## src/rtl/pwm_capture.sv

```systemverilog
// Recovers the duty value of a fixed-period PWM line; value/valid land 2 edges after the closing rise is sampled.
// No backpressure: strobes are single-cycle. Optional 3-tap glitch filter under PWM_CAPTURE_GLITCH_FILTER_EN.
module pwm_capture #(
    parameter int WIDTH   = 8,
    parameter int PERIOD  = 256,
    parameter int TIMEOUT = 512
) (
    input  logic             clock,
    input  logic             reset,
    input  logic             power,
    input  logic             pwmInput,
    output logic [WIDTH-1:0] value,
    output logic             valid,
    output logic             periodError,
    output logic             locked
);
    localparam int PCW = WIDTH + 2;
    localparam int HCW = WIDTH + 1;
    localparam logic [PCW-1:0] PERIOD_C  = PCW'(PERIOD);
    localparam logic [PCW-1:0] TIMEOUT_C = PCW'(TIMEOUT);
    localparam logic [HCW-1:0] HIGH_MAX  = {1'b0, {WIDTH{1'b1}}};

    typedef enum logic {WAIT_EDGE, MEASURE} state_t;

    state_t           state, state_nxt;
    logic [1:0]       sync;
    logic             s, s_prev, rise;
    logic [PCW-1:0]   period_count, period_nxt;
    logic [HCW-1:0]   high_count, high_nxt;
    logic [WIDTH-1:0] value_nxt, high_sat;
    logic             valid_nxt, error_nxt;

    always_ff @(posedge clock or posedge reset) begin
        if (reset) sync <= '0;
        else       sync <= {sync[0], pwmInput};
    end

`ifdef PWM_CAPTURE_GLITCH_FILTER_EN
    // Majority over the last three synchronized samples kills 1-cycle glitches.
    logic [1:0] hist;
    logic       s_filt;
    always_ff @(posedge clock or posedge reset) begin
        if (reset) begin
            hist   <= '0;
            s_filt <= 1'b0;
        end else begin
            hist   <= {hist[0], sync[1]};
            s_filt <= (sync[1] & hist[0]) | (sync[1] & hist[1]) | (hist[0] & hist[1]);
        end
    end
    assign s = s_filt;
`else
    assign s = sync[1];
`endif

    always_ff @(posedge clock or posedge reset) begin
        if (reset) s_prev <= 1'b0;
        else       s_prev <= s;
    end

    assign rise     = s & ~s_prev;
    assign high_sat = (high_count > HIGH_MAX) ? {WIDTH{1'b1}} : high_count[WIDTH-1:0];
    assign locked   = (state == MEASURE);

    always_comb begin
        state_nxt  = state;
        period_nxt = period_count;
        high_nxt   = high_count;
        value_nxt  = value;
        valid_nxt  = 1'b0;
        error_nxt  = 1'b0;
        if (!power) begin
            state_nxt  = WAIT_EDGE;
            period_nxt = '0;
            high_nxt   = '0;
        end else if (rise) begin
            // The first edge after WAIT_EDGE only opens a window.
            if (state == MEASURE) begin
                if (period_count == PERIOD_C) begin
                    value_nxt = high_sat;
                    valid_nxt = 1'b1;
                end else begin
                    error_nxt = 1'b1;
                end
            end
            state_nxt  = MEASURE;
            period_nxt = PCW'(1);
            high_nxt   = HCW'(1);
        end else if (period_count == TIMEOUT_C) begin
            value_nxt  = s ? {WIDTH{1'b1}} : '0;
            valid_nxt  = 1'b1;
            state_nxt  = WAIT_EDGE;
            period_nxt = '0;
            high_nxt   = '0;
        end else begin
            period_nxt = period_count + PCW'(1);
            if (s) high_nxt = high_count + HCW'(1);
        end
    end

    always_ff @(posedge clock or posedge reset) begin
        if (reset) begin
            state        <= WAIT_EDGE;
            period_count <= '0;
            high_count   <= '0;
            value        <= '0;
            valid        <= 1'b0;
            periodError  <= 1'b0;
        end else begin
            state        <= state_nxt;
            period_count <= period_nxt;
            high_count   <= high_nxt;
            value        <= value_nxt;
            valid        <= valid_nxt;
            periodError  <= error_nxt;
        end
    end
endmodule

```

## config.mk

```make
export PLATFORM = asap7
export DESIGN_NAME = pwm_capture
export DESIGN_NICKNAME = d
export VERILOG_FILES = /design/src/rtl/pwm_capture.sv
export SDC_FILE = /design/constraint.sdc
export NUM_CORES = 1
export LEC_CHECK = 0
export BUFFER_PORTS_ARGS = -buffer_cell BUFx2_ASAP7_75t_R
export CAP_MARGIN = 25
export CORE_MARGIN = 1.5
export CORE_UTILIZATION = 40
export CORNER = WC
export CTS_CLUSTER_SIZE = 12
export DETAILED_ROUTE_END_ITERATION = 16
export SLEW_MARGIN = 15
export SYNTH_ARGS = -nofsm -noshare
export SYNTH_HDL_FRONTEND = slang
export SYNTH_SLANG_ARGS = --single-unit
```

## constraint.sdc

```tcl
# times in ps, capacitances in fF
create_clock -name clock -period 578 [get_ports clock]
set_clock_uncertainty 5 [all_clocks]
set_input_delay 173.4 -clock clock [delete_from_list [all_inputs] [get_ports clock]]
set_output_delay 173.4 -clock clock [all_outputs]
set_load 0.5 [all_outputs]
```

Word-level counts from Yosys, hierarchy flattened
Cells that the tools add are included.
{"block": "totals", "in_bits": 4, "word_cells": 46, "ff_bits": 33, "out_inout_bits": 11}
{"block": "classes", "n_reduce_logical": 2, "addsub": 2, "eq_ne": 6, "mux": 25, "n_lt_le_gt_ge": 1, "bitwise": 2}
{"operator": "8-bit 2-to-1 mux", "count": 6}
{"operator": "9-bit 2-to-1 mux", "count": 4}
{"operator": "10-bit 2-to-1 mux", "count": 3}
{"operator": "1-bit 2-to-1 mux", "count": 12}
{"operator": "10-bit by 1-bit adder with 10-bit output (second input constant)", "count": 1}
{"operator": "10-bit equality test (second input constant)", "count": 1}
{"operator": "10-bit by 9-bit equality test with 1-bit output (second input constant)", "count": 1}
{"operator": "9-bit by 1-bit adder with 9-bit output (second input constant)", "count": 1}
{"operator": "9-bit by 8-bit greater-than comparator with 1-bit output (second input constant)", "count": 1}
{"operator": "4-bit by 1-bit != test with 1-bit output (second input constant)", "count": 1}
{"operator": "4-bit AND reduction", "count": 1}
{"operator": "3-bit by 1-bit != test with 1-bit output (second input constant)", "count": 1}
{"operator": "2-bit by 1-bit != test with 1-bit output (second input constant)", "count": 1}
{"operator": "2-bit != test (second input constant)", "count": 1}
{"operator": "2-bit nonzero test", "count": 1}
{"operator": "1-bit AND", "count": 1}
{"operator": "1-bit inverter", "count": 1}

Logic depth before layout (Yosys ltp)
Gate-level depths: netlist of run 1.
{"block": "depth", "depth_word": 5, "ltp_mapped": 6}

Least setup slack after synthesis of run 1
Ideal clock, no wire load.
{"block": "synth_path", "path_kind": "reg2reg", "startpoint": "reg period_count[0]", "endpoint": "reg period_count[8]", "setup_slack_ps": 157.3, "setup_ps": 10.6, "arrival_time_ps": 405.1, "required_ps": 562.4, "path_stages_with_launch": 6, "n_path_buf": 1, "period_less_slack_ps": 420.7, "cell_sequence": "DFFASRHQNx1 > OR5x2 > OR4x2 > XNOR2x1 > OA211x2 > BUFx6f"}
{"block": "synth_between", "elab_chain_len": 4}
{"element": "from (decl)", "line": "28", "text": "logic [PCW-1:0] period_count, period_nxt;"}
{"element": "from (signal assigned)", "line": "111", "text": "period_count <= period_nxt;"}
{"element": "10-bit by 1-bit adder with 10-bit output or 10-bit equality test (tied branches)", "line": "96, 89"}
{"element": "10-bit 2-to-1 mux (*)", "line": "89", "text": "end else if (period_count == TIMEOUT_C) begin"}
{"element": "10-bit 2-to-1 mux (*)", "line": "76", "text": "end else if (rise) begin"}
{"element": "10-bit 2-to-1 mux (*)", "line": "72", "text": "if (!power) begin"}
{"element": "via period_nxt[8]", "line": "28"}
Mark *: on every way through the listed nets, which the timed path passes. The rest lies on a longest branch.
A chain may end at the register's enable or synchronous reset.

Final worst setup path of run 1
{"block": "layout_path", "startpoint": "reg sync[1]", "endpoint": "reg value[2]"}
{"block": "layout_between", "elab_chain_len": 3}
{"element": "from (decl)", "line": "26", "text": "logic [1:0] sync;"}
{"element": "from (signal assigned)", "line": "35", "text": "else sync <= {sync[0], pwmInput};"}
{"element": "1-bit AND or 8-bit 2-to-1 mux (tied branches)", "line": "61, 90"}
{"element": "2-bit by 1-bit != test with 1-bit output (no line) (tied with other cells)"}
{"element": "4-bit AND reduction (no line) or 8-bit 2-to-1 mux (tied branches)"}
{"element": "to (signal assigned)", "line": "113", "text": "value <= value_nxt;"}
{"element": "to (decl)", "line": "12", "text": "output logic [WIDTH-1:0] value,"}
Several ways; a longest one is shown, not always the timed one. The select of a mux whose other input is x is not followed.

==> results of run 1 <==
sequential cells by signal, indices dropped and copies added (netlist names):
register and count:
high_count 9, locked 1, periodError 1, period_count 10
s_prev 1, sync 2, valid 1, value 8
per-stage QoR:
| stage | hold WS [ps] | util | total power, uW | instances | setup slack, ps |
|---|---|---|---|---|---|
| finish | 62.7 | 0.505 | 79.1 | 253 | 126 |
| global route | 64.3 | 0.505 | 82.0 | 253 | 111 |
| CTS | 62.2 | 0.505 | 79.7 | 253 | 125 |
| detailed placement | 63.3 | 0.489 | 43.5 | 245 | 134 |
| global placement | 63.7 | 0.489 | 43.4 | 245 | 142 |
| floorplan | 62.2 | - | 41.9 | 179 | 157 |
per-layer routing:
layer / GRT usage / vias up / share of wire
M3: 0.0881 / 66 / 0.49
M4: 0.0208 / 11 / 0.078
M6: 0 / 0 / 0
M2: 0.0941 / 827 / 0.41
M5: 0.0119 / 0 / 0.018
M1: - / 574 / -
M7: 0 / - / 0
cells in the mapped netlist:
library cell,instances,area (um^2)
AO221x1,4,0.583
XOR2x2,3,0.481
OR2x2,2,0.175
OR5x1,3,0.350
NAND3x1,1,0.160
INVx1,18,0.787
INVx2,2,0.117
OR4x2,1,0.117
OA211x2,1,0.117
XNOR2x2,1,0.160
BUFx3,1,0.0875
OR3x1,4,0.350
OR2x4,2,0.233
NAND2x1,15,1.31
AND2x2,4,0.350
OR5x2,2,0.262
AND4x1,3,0.306
OR4x1,1,0.102
BUFx2,2,0.146
OAI21x1,2,0.233
BUFx6f,1,0.146
DFFASRHQNx1,33,12.5
AO211x2,1,0.233
AND3x1,15,1.31
AO21x1,12,1.05
TIEHIx1,1,0.0437
AND4x2,1,0.117
NOR2x1,1,0.0875
AOI211x1,5,0.875
OA21x2,4,0.408
XNOR2x1,1,0.175
worst register-to-register path, stage by stage (launching register included):
cell         delay (ps)
DFFASRHQNx1         123
BUFx2                58
OR5x1               110
AO21x1               64
INVx2                29
OA21x2               36
cells by family after synthesis:
group	count (synthesis)	synth area share
AOI/OAI and AO/OA	29	0.150
other	1	0.00187
buffers and inverters	24	0.0549
xor gates and xnor gates	5	0.0349
and+or+nand+nor	55	0.224
DFF	33	0.535
area by class of cell:
cell class,count,share of cell area
inverters,20,0.0328
well taps,54,0.0562
tie cells,33,0.0515
multi-input cells,89,0.341
clock buffers,8,0.0302
flip-flops and latches,33,0.447
repair buffers,16,0.0416
worst max path at each step:
| stage | to | cells after the start |
|---|---|---|
| 2_1_floorplan | period_count[8] | 5 |
| 3_3_place_gp | value[0] | 5 |
| 3_5_place_dp | value[1] | 5 |
| 4_1_cts | value[2] | 5 |
| 5_1_grt | value[2] | 5 |
| 6_report | value[2] | 5 |
power by group through the flow:
stage                     logic, uW  clock network, uW  registers [uW]
final                          8.56               36.6            33.9
after CTS                      8.54               37.2            33.9
after floorplan                7.30                  0            34.6
after global placement         8.46                  0            34.9
after global routing           9.17               38.8            34.0
after detailed placement       8.51                  0            35.0
==> impl_metrics.toml, run 1 <==
[setup_path]
path_cells = "BUFx2 -> OR5x1 -> AO21x1 -> INVx2 -> OA21x2"
r2r-start = "sync[1]"
startpoint = "sync[1]"
timing.rr.end = "value[2]"
path_buf_inv = 2
criticalPathCategory = "reg -> reg"
cp_slowest_cell = "DFFASRHQNx1"
start_kind = "flop"
reg2reg_depth = 5
required_ps = 620
crit_family = "flip-flops"
cp.arrival_ps = 494
critPathCaptureType = "flop"
cp_max_fo = 9
crit_path_max_incr_delay_ps = 123
regToRegSetupSlack_ps = 126

[routing]
wl_m3_um = 190
drt_iter0_drc = 30
route.detailed.wl_per_inst_um = 1.52
drt-m2-wl_um = 156
ant_nets = 0
routed_wl_um = 384
drc_errors = 0
drt-vias-per-instance = 5.84
vias = 1478
first_pass_iters = 2
m4_length_um = 30

[outcome]
status = "finished clean"

[final_layout]
fin_nets = 202
final_cell_mix = "DFFASRHQNx1, TIEHIx1, BUFx2, INVx1"
fillers = 303
syn_to_final_growth_pct = 19.8
design_area_um2 = 28.0
regArea_um2 = 12.5
diodes = 0
multi_input_area_um2 = 9.55
final_layout_size_suffix_gt1_frac = 0.246

[synth]
ys_seq_area_frac = 0.535
yosysWarnings = 1
synth_seq_cells = 33
syn_avg_cell_area_um2 = 0.159
synth.distinct_cells = 31
netlist_instances = 147
synth_area_um2 = 23.4

[clock_tree]
clockBufferDepth = 2
clk_pin_slew_ps = 46
cts_resized = 0
postCtsHoldBufs = 0
cts_tree = "done"
cts.sinks = 33
cts-buffers-inserted = 5
postCtsSetupRepairBufs = 0
cts_max_level = 2
clk_latency_ps = 76
root_buffer = "BUFx2"

[power]
combPwrFrac = 0.108
peakVddDrop_v = 0.00119
p_seq_frac = 0.429
internal_power_uw = 54.7
p_sw_frac = 0.306
power_density_nw_per_um2 = 2830
p_clk_frac = 0.463
power_leakage_uw = 0.258
switchingPower_uw = 24.2

[floorplan]
die_w_um = 10.6
die-area_um2 = 113
rows = 27
dieHeight_um = 10.6
start_util = 0.421
core_area_um2 = 55.5
io_pins = 15

[sta]
fin_crit_ps = 452
rsz0062_at_grt = "false"
setup-tns-final_ps = 0
finalHoldViolCount = 0
setup_viol_count_final = 0
worst_pin_slew_ps = 223
fin_crit_sh = 0.783
relSlewSlack = 0.304
fmax_ghz = 2.21
final-max-slew-violation-count = 0

[placement]
hpwl_um = 292
portBuffers = 14
placedInstanceArea_um2 = 27.2
gp_congestion = 0.533

[min_path]
hold_path_startpoint = "sync[0]"
hold_end = "sync[1]"
hold_class = "reg -> reg"
min_path_cells = 1

[grt]
grt_pass1_wl_um = 641
grt_pass1_vias = 1390
overflow = 0
grt_max_degree = 34
grt_usage = 0.0441

[run]
drv_cap = 0
Power figures use the tool's default switching activity.
==> inputs of run 2 (changes only) <==
ABC_AREA = 1   (was default)
clock period = 450 ps   (was 578 ps; I/O delays follow)
==> run 2 against run 1 <==
Effect of this change:
- register-to-register slack got worse by 75 ps
- flip-flop and latch count did not move
- routed wire length rose by 0.78%
- power rose by 44%
- core utilization fell by 1.5 points
- sequential power rose by 43%
- synthesized cell count rose by 29%
- critical endpoint is now high_count[6]
- largest cell class is now multi-input combinational cells
- maximum frequency rose by 13%
- worst hold slack got worse by 15 ps
- final cell count rose by 20%
- via count rose by 7.4%
==> impl_metrics.toml, run 2 <==
[final_layout]
largest_reg_flops = 10
final_cell_mix = "INVx1, DFFASRHQNx1, TIEHIx1, BUFx2, OAI21x1"
top_register = "period_count"
diodes = 0
fin_nets = 247
syn_to_final_growth_pct = 18.0
final_layout_size_suffix_gt1_frac = 0.262
multi_input_area_um2 = 13.4
regArea_um2 = 12.5
largest_registers = "period_count: 10 flops, high_count: 9 flops, value: 8 flops"
fillers = 365
mostFrequentLayoutCell = "INVx1"

[synth]
synth.distinct_cells = 27
ys.flop_type = "DFFASRHQNx1"
synthMostInstantiatedCell = "INVx1"
yosysWarnings = 1
synth_area_leader_cell = "DFFASRHQNx1"
synth_top_area_share = 0.448
synth_area_um2 = 28.0
netlist_instances = 189
synth_area_leaders = "DFFASRHQNx1, OAI21x1, INVx1"
synth_seq_cells = 33
ys_seq_area_frac = 0.448
synthTopCellsByCount = "INVx1, DFFASRHQNx1, OAI21x1"
syn_avg_cell_area_um2 = 0.148
async_flop_share = 1.00

[clock_tree]
cts_tree = "done"
root_buffer = "BUFx2"
cts_resized = 0
postCtsSetupRepairBufs = 0
cts.sinks = 33
clk_latency_ps = 76
clk_pin_slew_ps = 47
cts_max_level = 2
cts-buffers-inserted = 5
clockBufferDepth = 2
postCtsHoldBufs = 0

[min_path]
hold_class = "in -> reg"
min_path_cells = 1

[setup_path]
cp_num_cells = 7
path_cells = "NAND2x2 -> NOR2x2 -> AND2x4 -> AOI21x1 -> BUFx3 -> OAI21x1 -> NOR2x2"
start_kind = "flop"
cp_max_fo = 11
reg2reg_depth = 7
crit_path_max_incr_delay_ps = 125
crit_top_cell = "NOR2x2"
required_ps = 494
crit_family = "simple AND/OR/NAND/NOR gates"
cp_slowest_cell = "DFFASRHQNx1"
cp.arrival_ps = 444
criticalPathCategory = "reg -> reg"
path_buf_inv = 1
critPathCaptureType = "flop"

[power]
peakVddDrop_v = 0.00105
power_leakage_uw = 0.314
power_density_nw_per_um2 = 3460

[grt]
grt_usage = 0.0405
grt_max_degree = 34
overflow = 0
grt_pass1_wl_um = 664
grt_pass1_vias = 1449

[routing]
drt-vias-per-instance = 5.22
routed_wl_um = 387
drc_errors = 0
first_pass_iters = 2
route.detailed.wl_per_inst_um = 1.27
drt_iter0_drc = 33
m4_length_um = 19
vias = 1588
drt-m2-wl_um = 181
ant_nets = 0
wl_m3_um = 174

[sta]
fmax_ghz = 2.50
setup_viol_count_final = 0
relSlewSlack = 0.325
worst_pin_slew_ps = 216
final-max-slew-violation-count = 0
finalHoldViolCount = 0
fin_crit_sh = 0.888
rsz0062_at_grt = "false"
fin_crit_ps = 400
setup-tns-final_ps = 0
setup_ws_ps = 50.4

[outcome]
status = "finished clean"

[floorplan]
die-area_um2 = 129
rows = 30
core_area_um2 = 67.4
io_pins = 15
start_util = 0.415
die_w_um = 11.4
dieHeight_um = 11.4

[run]
drv_cap = 0

[placement]
dp_slack_ps = 54.6
portBuffers = 14
hpwl_um = 306
gp_congestion = 0.505
[run 2: cell count changes after synthesis, moves of 7 or more]
cell	before	now
OAI21x1	2	21
INVx1	18	35
NOR2x1	1	13
AND3x1	15	6
AO21x1	12	4
AOI21x1	0	8
NAND2x2	0	7
[run 2: cell type report]
type | count | area share
multi-input combinational | 115 | 0.405
sequential | 33 | 0.379
tap | 60 | 0.0530
inverter | 37 | 0.0513
tie | 33 | 0.0437
timing repair buffer | 18 | 0.0402
clock buffer | 8 | 0.0278
[run 2: power breakdown]
group,internal (uW),switching (uW)
Clock,27.8,22.5
Sequential,46.8,1.51
Combinational,5.60,9.77
Total,80.2,33.8
[run 2: cells by family after synthesis]
| family | after synthesis | share of synthesized area |
|---|---|---|
| and+or+nand+nor | 71 | 0.298 |
| AOI/OAI and AO/OA | 42 | 0.168 |
| buffers and inverters | 40 | 0.0730 |
| DFF | 33 | 0.448 |
| xor gates and xnor gates | 2 | 0.0115 |
| other | 1 | 0.00156 |
[run 2: path summary, 6_finish.rpt]
kind                       slack [ps]            start         endpoint
setup / recovery                   50  period_count[0]    high_count[6]
hold / removal                     47         pwmInput          sync[0]
setup reg to reg                   50  period_count[0]    high_count[6]
hold reg to reg                    62          sync[0]          sync[1]
max in group asynchronous         286            reset    high_count[7]
min in group asynchronous          99            reset  period_count[5]
[run 2: metrics by stage]
step                      utilization  total power (uW)  instances  cell area, um^2  hold slack (ps)
after detailed placement        0.476              65.6        296             32.1             63.3
after CTS                       0.490               116        304             33.0             43.5
after floorplan                     -              63.4        221             29.3             62.2
after global placement          0.476              65.5        296             32.1             62.6
final                           0.490               114        304             33.0             47.3
after global routing            0.490               119        304             33.0             39.0
[run 2: per-layer routing]
layer / up-vias / share of wire / GRT usage
M3: 35 / 0.45 / 0.0725
M5: 0 / 0.031 / 0.0141
M1: 665 / - / -
M4: 11 / 0.049 / 0.0159
M7: - / 0 / 0
M6: 0 / 0 / 0
M2: 877 / 0.47 / 0.0965
[run 2: worst reg2reg max path, delay by kind of cell, from the launching register on]
family                 cells  stage delay [ps]
DFF                        1              125
and+or+nand+nor            4              130
buffers and inverters      1               56
AOI/OAI and AO/OA          2               58
